===== config.mk =====
export PLATFORM = ihp-sg13g2
export DESIGN_NAME = uart_tx_ext
export DESIGN_NICKNAME = d
export VERILOG_FILES = /design/src/rtl/uart_tx_ext.sv
export SDC_FILE = /design/constraint.sdc
export NUM_CORES = 1
export LEC_CHECK = 0
export BUFFER_PORTS_ARGS = -buffer_cell sg13g2_buf_2
export CAP_MARGIN = 40
export CORE_UTILIZATION = 53
export CTS_BUF_LIST = sg13g2_buf_16
export DETAILED_ROUTE_END_ITERATION = 6
export PLACE_DENSITY = 0.74
export RECOVER_POWER = 25
export SYNTH_ARGS = -nofsm -noshare
export SYNTH_HDL_FRONTEND = slang
export SYNTH_SLANG_ARGS = --single-unit
export TNS_END_PERCENT = 100

===== constraint.sdc =====
create_clock -name clk -period 1.35 [get_ports clk]
set_clock_uncertainty 0.2 [all_clocks]
set_input_delay 0.2025 -clock clk [delete_from_list [all_inputs] [get_ports clk]]
set_output_delay 0.2025 -clock clk [all_outputs]
set_load 0.02 [all_outputs]

===== src/rtl/uart_tx_ext.sv =====
// Parametrised UART transmitter: start, DATA_WD data bits LSB first, optional parity, 1 or 2 stop bits.
// Define UART_TX_BREAK_EN to build in line-break generation driven by break_req.
module uart_tx_ext #(
  parameter int DATA_WD    = 8,
  parameter int OS_RATE    = 16,
  parameter int BREAK_BITS = 13
) (
  input  logic               clk,
  input  logic               rst,
  input  logic               tick,
  input  logic [DATA_WD-1:0] din,
  input  logic               din_valid,
  output logic               din_ready,
  input  logic [1:0]         parity_mode,
  input  logic               stop2,
  input  logic               break_req,
  output logic               tx,
  output logic               tx_busy,
  output logic               tx_done
);

  localparam int CNT_W = $clog2(OS_RATE);
  localparam int IDX_W = 4;

  typedef enum logic [2:0] {
    S_IDLE,
    S_START,
    S_DATA,
    S_PARITY,
    S_STOP
`ifdef UART_TX_BREAK_EN
    , S_BREAK
`endif
  } state_t;

  state_t             state_q;
  logic [CNT_W-1:0]   cnt_q;
  logic [IDX_W-1:0]   idx_q;
  logic [DATA_WD-1:0] data_q;
  logic               par_en_q;
  logic               par_bit_q;
  logic               stop2_q;
  logic               tx_q;
  logic               busy_q;
  logic               done_q;
  logic               ready_q;

  logic bit_end;
  logic accept;
  logic par_calc;

  assign bit_end = tick && (cnt_q == CNT_W'(OS_RATE - 1));

`ifdef UART_TX_BREAK_EN
  localparam int BRK_W = $clog2(BREAK_BITS + 1);
  logic [BRK_W-1:0] brk_q;
  // A pending break masks the handshake in the same cycle it is requested.
  assign din_ready = ready_q && !break_req;
`else
  logic unused_break;
  assign unused_break = break_req;
  assign din_ready    = ready_q;
`endif

  assign accept = din_valid && din_ready;

  always_comb begin
    par_calc = 1'b1;
    case (parity_mode)
      2'd1:    par_calc = ~^din;
      2'd2:    par_calc = ^din;
      default: par_calc = 1'b1;
    endcase
  end

  always_ff @(posedge clk) begin
    if (rst) begin
      state_q   <= S_IDLE;
      cnt_q     <= '0;
      idx_q     <= '0;
      data_q    <= '0;
      par_en_q  <= 1'b0;
      par_bit_q <= 1'b0;
      stop2_q   <= 1'b0;
      tx_q      <= 1'b1;
      busy_q    <= 1'b0;
      done_q    <= 1'b0;
      ready_q   <= 1'b1;
`ifdef UART_TX_BREAK_EN
      brk_q     <= '0;
`endif
    end else begin
      done_q <= 1'b0;
      // The tick that coincides with accept is not counted: the counter is held in IDLE.
      if (state_q == S_IDLE) cnt_q <= '0;
      else if (tick)         cnt_q <= bit_end ? '0 : cnt_q + 1'b1;

      case (state_q)
        S_IDLE: begin
          idx_q <= '0;
          tx_q  <= 1'b1;
`ifdef UART_TX_BREAK_EN
          if (break_req) begin
            state_q <= S_BREAK;
            tx_q    <= 1'b0;
            busy_q  <= 1'b1;
            ready_q <= 1'b0;
            brk_q   <= '0;
          end else
`endif
          if (accept) begin
            state_q   <= S_START;
            data_q    <= din;
            par_en_q  <= (parity_mode != 2'd0);
            par_bit_q <= par_calc;
            stop2_q   <= stop2;
            tx_q      <= 1'b0;
            busy_q    <= 1'b1;
            ready_q   <= 1'b0;
          end
        end
        S_START: if (bit_end) begin
          state_q <= S_DATA;
          tx_q    <= data_q[0];
        end
        S_DATA: if (bit_end) begin
          if (idx_q == IDX_W'(DATA_WD - 1)) begin
            idx_q   <= '0;
            state_q <= par_en_q ? S_PARITY : S_STOP;
            tx_q    <= par_en_q ? par_bit_q : 1'b1;
          end else begin
            idx_q  <= idx_q + 1'b1;
            data_q <= data_q >> 1;
            tx_q   <= data_q[1];
          end
        end
        S_PARITY: if (bit_end) begin
          state_q <= S_STOP;
          tx_q    <= 1'b1;
        end
        S_STOP: if (bit_end) begin
          if (stop2_q && (idx_q == '0)) begin
            idx_q <= 1'b1;
          end else begin
            state_q <= S_IDLE;
            idx_q   <= '0;
            done_q  <= 1'b1;
            busy_q  <= 1'b0;
            ready_q <= 1'b1;
          end
        end
`ifdef UART_TX_BREAK_EN
        // BREAK_BITS low bit times followed by one mark-after-break bit time.
        S_BREAK: if (bit_end) begin
          brk_q <= brk_q + 1'b1;
          if (brk_q == BRK_W'(BREAK_BITS - 1)) tx_q <= 1'b1;
          if (brk_q == BRK_W'(BREAK_BITS)) begin
            state_q <= S_IDLE;
            busy_q  <= 1'b0;
            ready_q <= 1'b1;
          end
        end
`endif
        default: state_q <= S_IDLE;
      endcase
    end
  end

  assign tx      = tx_q;
  assign tx_busy = busy_q;
  assign tx_done = done_q;

endmodule


==> flow_summary.json, run 1 <==
{
  "p_seq_frac": 0.514,
  "synthTopCellsByArea": "dfrbpq_1 44%, nor3_1 7.5%, a21oi_1 6.3%",
  "synth_cell_types": 33,
  "h-tree-depth": 2,
  "vias_per_cell": 6.000,
  "syn_to_final_growth_pct": 37.06,
  "drv_slew": 0,
  "synthesis.area_um2": 2903,
  "fmax_mhz": 730.9,
  "fp-row-count": 19,
  "comb_power_share": 0.138,
  "timing_hold_violations_final": 0,
  "grt_pass1_vias": 1533,
  "internal_power_mw": 1.803,
  "rsz0062_at_grt": "true",
  "power.share.clock": 0.348,
  "place_congestion": 0.5084,
  "power.density_nw_per_um2": 560.2,
  "yosys.area.top_type": "dfrbpq_1",
  "num-nets-final": 297,
  "tap_cells": 0,
  "max-cap-violations": 0,
  "start_util": 0.5504,
  "drive_gt1_frac": 0.2420,
  "ios": 20,
  "clk_latency_ns": 0.14,
  "avgRoutedWirePerCell_um": 22.49,
  "yosysWarningCount": 1,
  "cts_buffers": 5,
  "ys_ff_latch": 26,
  "post-route-min-period_ns": 1.368,
  "setup_viol": 1,
  "p_leak_nw": 106.8,
  "p_switching_mw": 0.4259,
  "clockRootBuffer": "buf_16",
  "cts_tree": "done",
  "relSlewSlack": 0.9218,
  "outcome": "complete, but fails checks",
  "die_area_um2": 11880,
  "worstSetupPathType": "reg2reg",
  "stdcell_count": 281,
  "violations": "negative setup slack",
  "worst-path-max-fanout": 3,
  "clock_path_buffers": 2,
  "cp.required_ns": 1.16,
  "die_h_um": 109.0,
  "die_w_um": 109.0,
  "drc": 0,
  "port_buffers": 18,
  "synth-main-ff-cell": "dfrbpq_1",
  "hpwl_um": 4327,
  "vias": 1686,
  "peakVddDrop_uv": 4465,
  "grt_max_degree": 9,
  "clock_sinks": 26,
  "grt.total_usage": 0.07087,
  "postRouteAntennaNets": 0,
  "drv_fanout": 0,
  "regArea_um2": 1286,
  "syn_inst": 188,
  "cp-end-kind": "register",
  "setup_slack_ns": -0.01821,
  "route.final.wire_length_um": 6320,
  "dp.cells": 259,
  "crit_path_start_kind": "register",
  "syn_avg_cell_area_um2": 15.44,
  "synth_seq_area_share": 0.4388,
  "worstPathArrival_ns": 1.18,
  "finalCritPeriodShare": 1.013,
  "first_iter_violations": 165,
  "grt_overflow_total": 0,
  "multi_input_area_um2": 1571,
  "worst_pin_slew_ns": 0.1961,
  "yosysTopAreaCellShare": 0.4388,
  "antenna_cells": 0,
  "grt_pass1_wl_um": 9604,
  "fill_cells": 237,
  "clk_pin_slew_ns": 0.02,
  "hold_slack_ns": 0.04479,
  "switching_share": 0.1911,
  "hold_path.class": "in2reg",
  "core_um2": 5274,
  "drt_pass1_iterations": 4,
  "antenna_found_initial": 0
}
## final cells by class
class / count / area share
Clock buffer: 5 / 0.05700
Inverter: 9 / 0.01231
Clock inverter: 2 / 0.002736
Timing Repair Buffer: 71 / 0.1623
Tie cell: 26 / 0.04742
Sequential cell: 26 / 0.3233
Multi-Input combinational cell: 142 / 0.3949
## synth_stat cells, types with 2 or more instances
cell type / n
dfrbpq_1: 26
nor3_1: 24
a21oi_1: 20
o21ai_1: 14
nand2_1: 13
nor2_1: 12
inv_1: 9
mux2_1: 9
xnor2_1: 9
and2_1: 6
buf_1: 4
nand2b_1: 4
nor4_1: 4
buf_4: 3
nand4_1: 3
nor2b_1: 3
or2_1: 3
a22oi_1: 2
and4_1: 2
nand3_1: 2
nand3b_1: 2
or4_1: 2
xor2_1: 2
## power by group through the flow
stage                     clock network, mW  registers (mW)  logic [mW]
after floorplan                           0            1.15       0.186
after global placement                    0            1.15       0.260
after detailed placement                  0            1.15       0.268
after CTS                             0.786            1.14       0.279
after global routing                  0.815            1.15       0.339
final                                 0.776            1.15       0.307
## through the flow
stage / setup WS [ns] / cell area [µm²] / utilization / total power [mW] / setup TNS, ns
2_1_floorplan: 0.05940 / 3084 / - / 1.332 / 0
3_3_place_gp: -0.03795 / 3427 / 0.6498 / 1.407 / -0.08819
3_5_place_dp: -0.1161 / 3427 / 0.6498 / 1.417 / -0.8834
4_1_cts: -0.0006548 / 3729 / 0.7069 / 2.207 / -0.0006548
5_1_grt: -0.05928 / 3979 / 0.7544 / 2.305 / -0.3653
6_report: -0.01821 / 3979 / 0.7544 / 2.229 / -0.01821
## repair_timing
action                     4_1_cts  5_1_grt
hold buffers                     0        0
setup endpoints to repair       12       19
pin swaps                        5       14
gates resized for setup          8       37
setup buffers                    2       13
## kinds of logic after synthesis
kind of cell,Yosys count,synth area share
buf+inv,19,0.05813
other cells,1,0.002500
xor+xnor,11,0.05500
simple gates,84,0.2663
compound gates,38,0.1231
flops,26,0.4388
mux,9,0.05625
## state kept, by name, indices dropped and copies added, names as in the netlist
signal / cells
state_q: 3
par_en_q: 1
cnt_q: 4
par_bit_q: 1
stop2_q: 1
idx_q: 4
din_ready: 1
tx_busy: 1
data_q: 8
tx: 1
tx_done: 1
## per-layer routing
| metal | up-vias | track usage | wire (µm) |
|---|---|---|---|
| Metal1 | 837 | - | - |
| Metal4 | 0 | 0.003234 | 535 |
| Metal3 | 92 | 0.08705 | 2270 |
| Metal5 | - | 0 | 0 |
| Metal2 | 757 | 0.2114 | 3514 |
## worst paths after layout
check	start	slack, ns	cells past startpoint	to
min	rst	0.04	2	state_q[1]
min reg2reg	data_q[2]	0.09	2	data_q[2]
max	cnt_q[0]	-0.02	10	cnt_q[3]
max reg2reg	cnt_q[0]	-0.02	10	cnt_q[3]
## critical path: stages, from the launching register on
cell and delay, ns:
dfrbpq_2 0.19, and4_2 0.20, buf_1 0.08, buf_1 0.07, buf_1 0.07, buf_1 0.07
buf_1 0.06, buf_1 0.08, buf_1 0.08, xnor2_1 0.06, nor2_1 0.07
## cells in the final DEF, fill, tap and decap left out, drive strengths merged, types with 3 or more instances in the layout
cell and instances:
buf 76, tiehi 26, dfrbpq 26, nor3 25
a21oi 20, o21ai 14, nand2 14, nor2 13
inv 11, mux2 9, xnor2 9, and2 6
nand2b 4, nor4 4, nand4 3, or2 3
nor2b 3
Note: power is estimated with default switching activity, not from simulation.
==> run 2: changes to the inputs <==
--- a/config.mk
+++ b/config.mk
@@ -12,6 +12,7 @@
 export DETAILED_ROUTE_END_ITERATION = 6
 export PLACE_DENSITY = 0.74
 export RECOVER_POWER = 25
+export SETUP_SLACK_MARGIN = 0.02
 export SYNTH_ARGS = -nofsm -noshare
 export SYNTH_HDL_FRONTEND = slang
 export SYNTH_SLANG_ARGS = --single-unit
==> run 2 against run 1 <==
Effect of this change:
- the flow now finishes without violations
- first-iteration DRC count rose by 16%
- via count decreased by 0.95%
- combinational power is 1% lower
- critical endpoint is now data_q[7]
- largest power group unchanged
==> flow_summary.json, run 2 (same netlist as run 1, synthesis figures left out) <==
{
  "die_area_um2": 11880,
  "vias_per_cell": 6.073,
  "setup_tns_ns": 0,
  "grt_pass1_vias": 1549,
  "multi_input_area_um2": 1535,
  "cts_buffers": 5,
  "power.density_nw_per_um2": 575.0,
  "drv_fanout": 0,
  "post-route-min-period_ns": 1.347,
  "drt_pass1_iterations": 4,
  "layout_commonest_cell": "buf_1",
  "worst-path-max-fanout": 8,
  "regArea_um2": 1283,
  "drc": 0,
  "grt_max_degree": 9,
  "relSlewSlack": 0.9297,
  "route.final.wire_length_um": 6182,
  "top_register": "data_q",
  "crit_path_start_kind": "register",
  "rsz0062_at_grt": "true",
  "outcome": "finished clean",
  "postRouteAntennaNets": 0,
  "antenna_found_initial": 0,
  "worstPathArrival_ns": 1.15,
  "cp-end-kind": "register",
  "cp_slowest_stage_delay_ns": 0.19,
  "peakVddDrop_uv": 4137,
  "start_util": 0.5504,
  "syn_to_final_growth_pct": 33.00,
  "setup_viol": 0,
  "finalInstanceArea_um2": 3861,
  "p_total_mw": 2.220,
  "rrSetupSlack_ns": 0.003,
  "antenna_cells": 0,
  "place_congestion": 0.5084,
  "grt_pass1_wl_um": 9712,
  "p_leak_nw": 113.5,
  "drive_gt1_frac": 0.2109,
  "max-cap-violations": 0,
  "clk_pin_slew_ns": 0.02,
  "h-tree-depth": 2,
  "path_cells": "buf_1 -> nand2b_1 -> o21ai_1 -> o21ai_1 -> buf_4 -> nand4_1 -> a21oi_1",
  "fmax_mhz": 742.4,
  "cpMaxStageDelayCell": "dfrbpq_1",
  "clockRootBuffer": "buf_16",
  "hpwl_um": 4327,
  "fp-row-count": 19,
  "worstSetupPathType": "reg2reg",
  "largest_reg_flops": 8,
  "largestRegisters": "data_q x8, cnt_q x4, idx_q x4",
  "cp.required_ns": 1.16,
  "tap_cells": 0,
  "core_um2": 5274,
  "hold_path.class": "in2reg",
  "cts_tree": "done",
  "avgRoutedWirePerCell_um": 22.48,
  "num-nets-final": 291,
  "wl_metal3_um": 2257,
  "grt_overflow_total": 0,
  "die_h_um": 109.0,
  "vias": 1670,
  "postCtsHoldBufs": 0,
  "first_iter_violations": 192,
  "most-common-layout-cells": "34 x buf_1, 27 x buf_2, 26 x tiehi, 21 x nor3_1, 21 x dfrbpq_1",
  "timing_hold_violations_final": 0,
  "grt.total_usage": 0.07207,
  "clock_sinks": 26,
  "worst_pin_slew_ns": 0.1763,
  "metal4WireLength_um": 502,
  "clock_path_buffers": 2,
  "placed_area_um2": 3427,
  "crit_top_cell": "o21ai_1",
  "wl_metal2_um": 3422,
  "ios": 20,
  "clk_latency_ns": 0.14,
  "finalCritPeriodShare": 0.9978,
  "port_buffers": 18,
  "drv_slew": 0,
  "fill_cells": 240,
  "die_w_um": 109.0
}
run 2: cell count changes in the layout (fill, tap and decap cells not counted), moves of 2 or more:
cell | previous run | this run
dfrbpq_1 | 19 | 21
nor3_1 | 16 | 21
nor3_2 | 9 | 4
dfrbpq_2 | 7 | 5
buf_1 | 37 | 34
buf_8 | 4 | 2
run 2: layout make-up:
cell class	instances	area share
Clock buffer	5	0.05874
Inverter	9	0.01269
Tie cell	26	0.04887
Clock inverter	2	0.002820
Sequential cell	26	0.3322
Timing Repair Buffer	65	0.1471
Multi-Input combinational cell	142	0.3976
run 2: report_power, final:
part | internal, mW | switching (mW) | total [mW]
Sequential | 1.12 | 0.0278 | 1.14
Combinational | 0.138 | 0.164 | 0.303
Clock | 0.544 | 0.229 | 0.773
Total | 1.80 | 0.421 | 2.22
run 2: layer usage:
metal   vias up  GRT usage
Metal5        -          0
Metal4        2   0.005255
Metal3       95    0.08734
Metal2      746     0.2146
Metal1      827          -
run 2: path summary, 6_finish.rpt:
kind              cells after the start      start         to
setup / recovery                      7   idx_q[3]  data_q[7]
hold / removal                        3      stop2    stop2_q
setup reg to reg                      7   idx_q[3]  data_q[7]
hold reg to reg                       2  data_q[2]  data_q[2]
run 2: per-stage QoR:
stage               setup WS [ns]    util  instances  hold WS (ns)
CTS                       0.02239  0.7148        272       0.03307
floorplan                 0.05940       -        213       0.06980
detailed placement        -0.1161  0.6498        259       0.08711
finish                   0.002974  0.7320        275       0.04542
global placement         -0.03795  0.6498        259       0.07994
global route             -0.05333  0.7320        275       0.04191
run 2: critical path, delay by kind of cell (launching register included):
family                 cells  cell delay [ns]
AO/OA/AOI/OAI              3             0.33
buffers and inverters      2             0.27
flip-flops                 1             0.19
AND/OR/NAND/NOR            2             0.24
run 2: repair_timing:
| action | in CTS | in global routing |
|---|---|---|
| setup endpoints to repair | 18 | 19 |
| setup buffers | 6 | 4 |
| pin swaps | 6 | 10 |
| gates resized for setup | 13 | 21 |
==> run 3: changes to the inputs <==
--- a/config.mk
+++ b/config.mk
@@ -7,10 +7,11 @@
 export LEC_CHECK = 0
 export BUFFER_PORTS_ARGS = -buffer_cell sg13g2_buf_2
 export CAP_MARGIN = 40
+export CORE_MARGIN = 20
 export CORE_UTILIZATION = 53
 export CTS_BUF_LIST = sg13g2_buf_16
 export DETAILED_ROUTE_END_ITERATION = 6
-export PLACE_DENSITY = 0.74
+export PLACE_DENSITY = 0.88
 export RECOVER_POWER = 25
 export SETUP_SLACK_MARGIN = 0.02
 export SYNTH_ARGS = -nofsm -noshare
==> run 3 against run 2 <==
Effect of this change:
- the flow now finishes with violations (negative setup slack)
- critical endpoint is now data_q[3]
- largest cell class unchanged
- via count decreased by 5.7%
- critical path type unchanged
- worst hold slack lost 0.00063 ns
- cell area is 1.4% lower
- register-to-register slack worse by 0.04 ns
- sequential share of layout area increased by 0.41 points
- non-clock buffer count decreased by 8
- flip-flop and latch count unchanged
- sequential power about the same
- combinational power shrank 2%
- fmax is 2.7% lower
- clock power decreased by 0.6%
- core utilization grew 3.0 points
==> flow_summary.json, run 3 (same netlist as run 1, synthesis figures left out) <==
{
  "outcome": "complete, but fails checks",
  "violations": "negative setup slack",
  "layout_commonest_cell": "buf_1",
  "pre_cts_ws_ns": -0.08974,
  "grt.total_usage": 0.06544,
  "p_seq_frac": 0.518,
  "antenna_found_initial": 0,
  "grt_pass1_vias": 1559,
  "first_iter_violations": 153,
  "clk_latency_ns": 0.14,
  "clock_sinks": 26,
  "place_congestion": 0.4862,
  "worst_pin_slew_ns": 0.1921,
  "worstPathArrival_ns": 1.20,
  "cpMaxStageDelayCell": "nand4_1",
  "hold_path.class": "in2reg",
  "internal_power_mw": 1.794,
  "p_leak_nw": 103.1,
  "cts_tree": "done",
  "holdPathStages": 3,
  "reg2regPathDepth": 7,
  "clk_pin_slew_ns": 0.02,
  "max-cap-violations": 0,
  "cts_buffers": 5,
  "comb_power_share": 0.135,
  "num-nets-final": 283,
  "fill_cells": 206,
  "p_total_mw": 2.211,
  "worst-path-max-fanout": 8,
  "avgRoutedWirePerCell_um": 21.60,
  "die_area_um2": 13000,
  "placed_area_um2": 3373,
  "critPathBufInv": 2,
  "drt_pass1_iterations": 4,
  "fp-row-count": 18,
  "worstSetupPathType": "reg2reg",
  "die_h_um": 114.0,
  "finalInstanceArea_um2": 3808,
  "p_switching_mw": 0.4169,
  "most-common-layout-cells": "30 x buf_1, 26 x tiehi, 22 x dfrbpq_1, 22 x buf_2, 20 x a21oi_1",
  "route.final.wire_length_um": 5768,
  "postCtsHoldBufs": 0,
  "rsz0062_at_grt": "true",
  "path_cells": "buf_2 -> nand4_1 -> nor2_2 -> a22oi_1 -> buf_4 -> nor3_1 -> nor3_2",
  "timing_hold_violations_final": 0,
  "cp_slowest_stage_delay_ns": 0.19,
  "tap_cells": 0,
  "clockRootBuffer": "buf_16",
  "multi_input_area_um2": 1544,
  "peakVddDrop_uv": 3603,
  "h-tree-depth": 2,
  "postRouteAntennaNets": 0,
  "fmax_mhz": 722.1,
  "grt_overflow_total": 0,
  "switching_share": 0.1886,
  "syn_to_final_growth_pct": 31.19,
  "port_buffers": 18,
  "largest_reg_flops": 8,
  "crit_family": "simple AND/OR/NAND/NOR gates",
  "drc": 0,
  "drv_slew": 0,
  "top_register": "data_q",
  "setup_viol": 4,
  "hpwl_um": 3985,
  "power.share.clock": 0.347,
  "regArea_um2": 1281,
  "drv_fanout": 0,
  "clock_path_buffers": 2,
  "finalCritPeriodShare": 1.026,
  "drive_gt1_frac": 0.1985,
  "stdcell_count": 267,
  "core_um2": 4997,
  "ios": 20,
  "post-route-min-period_ns": 1.385,
  "grt_pass1_wl_um": 9244,
  "start_util": 0.5810,
  "relSlewSlack": 0.9234,
  "cp.required_ns": 1.16,
  "largestRegisters": "data_q x8, cnt_q x4, idx_q x4",
  "dp.cells": 253,
  "die_w_um": 114.0,
  "vias": 1574,
  "cp-end-kind": "register",
  "grt_max_degree": 9,
  "path_depth": 7,
  "antenna_cells": 0,
  "power.density_nw_per_um2": 580.5,
  "vias_per_cell": 5.895,
  "setup_slack_ns": -0.03476,
  "crit_path_start_kind": "register"
}
## run 3: cell types whose count changed in the layout (fill, tap and decap cells not counted), sizes merged
cell / delta
buf: -8
## run 3: worst register-to-register path, stage by stage (launching register included)
cell,delay (ns)
dfrbpq_1,0.18
buf_2,0.09
nand4_1,0.19
nor2_2,0.14
a22oi_1,0.09
buf_4,0.12
nor3_1,0.19
nor3_2,0.06
## run 3: final timing paths
kind	from	to	slack, ns
min reg2reg	data_q[2]	data_q[2]	0.09
min	stop2	stop2_q	0.04
max	cnt_q[0]	data_q[3]	-0.03
max reg2reg	cnt_q[0]	data_q[3]	-0.03
## run 3: layer usage
layer   track usage  routed length (µm)  up-vias
Metal1            -                   -      809
Metal2       0.1794                3117      705
Metal5            0                   0        -
Metal3      0.09341                2341       60
Metal4            0                 309        0
## run 3: area by class of cell
class	count	share of cell area
clock inverters	2	0.002859
flip-flops and latches	26	0.3364
multi-input cells	142	0.4054
clock buffers	5	0.05955
tie cells	26	0.04955
repair buffers	57	0.1334
inverters	9	0.01286
## run 3: repair_timing
| item | in CTS | in global routing |
|---|---|---|
| hold endpoints to repair | 0 | 0 |
| setup buffers | 4 | 4 |
| setup endpoints to repair | 5 | 20 |
| resized for setup | 2 | 28 |
| pin swaps | 4 | 12 |
## run 3: metrics by stage
| stage | hold WS [ns] | TNS, ns | utilization |
|---|---|---|---|
| after global placement | 0.07948 | -0.1255 | 0.6750 |
| after CTS | 0.03513 | 0 | 0.7324 |
| after detailed placement | 0.08456 | -0.5368 | 0.6750 |
| final | 0.04479 | -0.06931 | 0.7622 |
| after global routing | 0.05025 | -0.5376 | 0.7622 |
| after floorplan | 0.06980 | 0 | - |
## run 3: power groups by stage
stage          logic, mW  registers [mW]  clock network (mW)
6_report           0.298            1.14               0.768
5_1_grt            0.328            1.15               0.804
4_1_cts            0.272            1.14               0.778
3_5_place_dp       0.262            1.15                   0
3_3_place_gp       0.255            1.15                   0
2_1_floorplan      0.186            1.15                   0
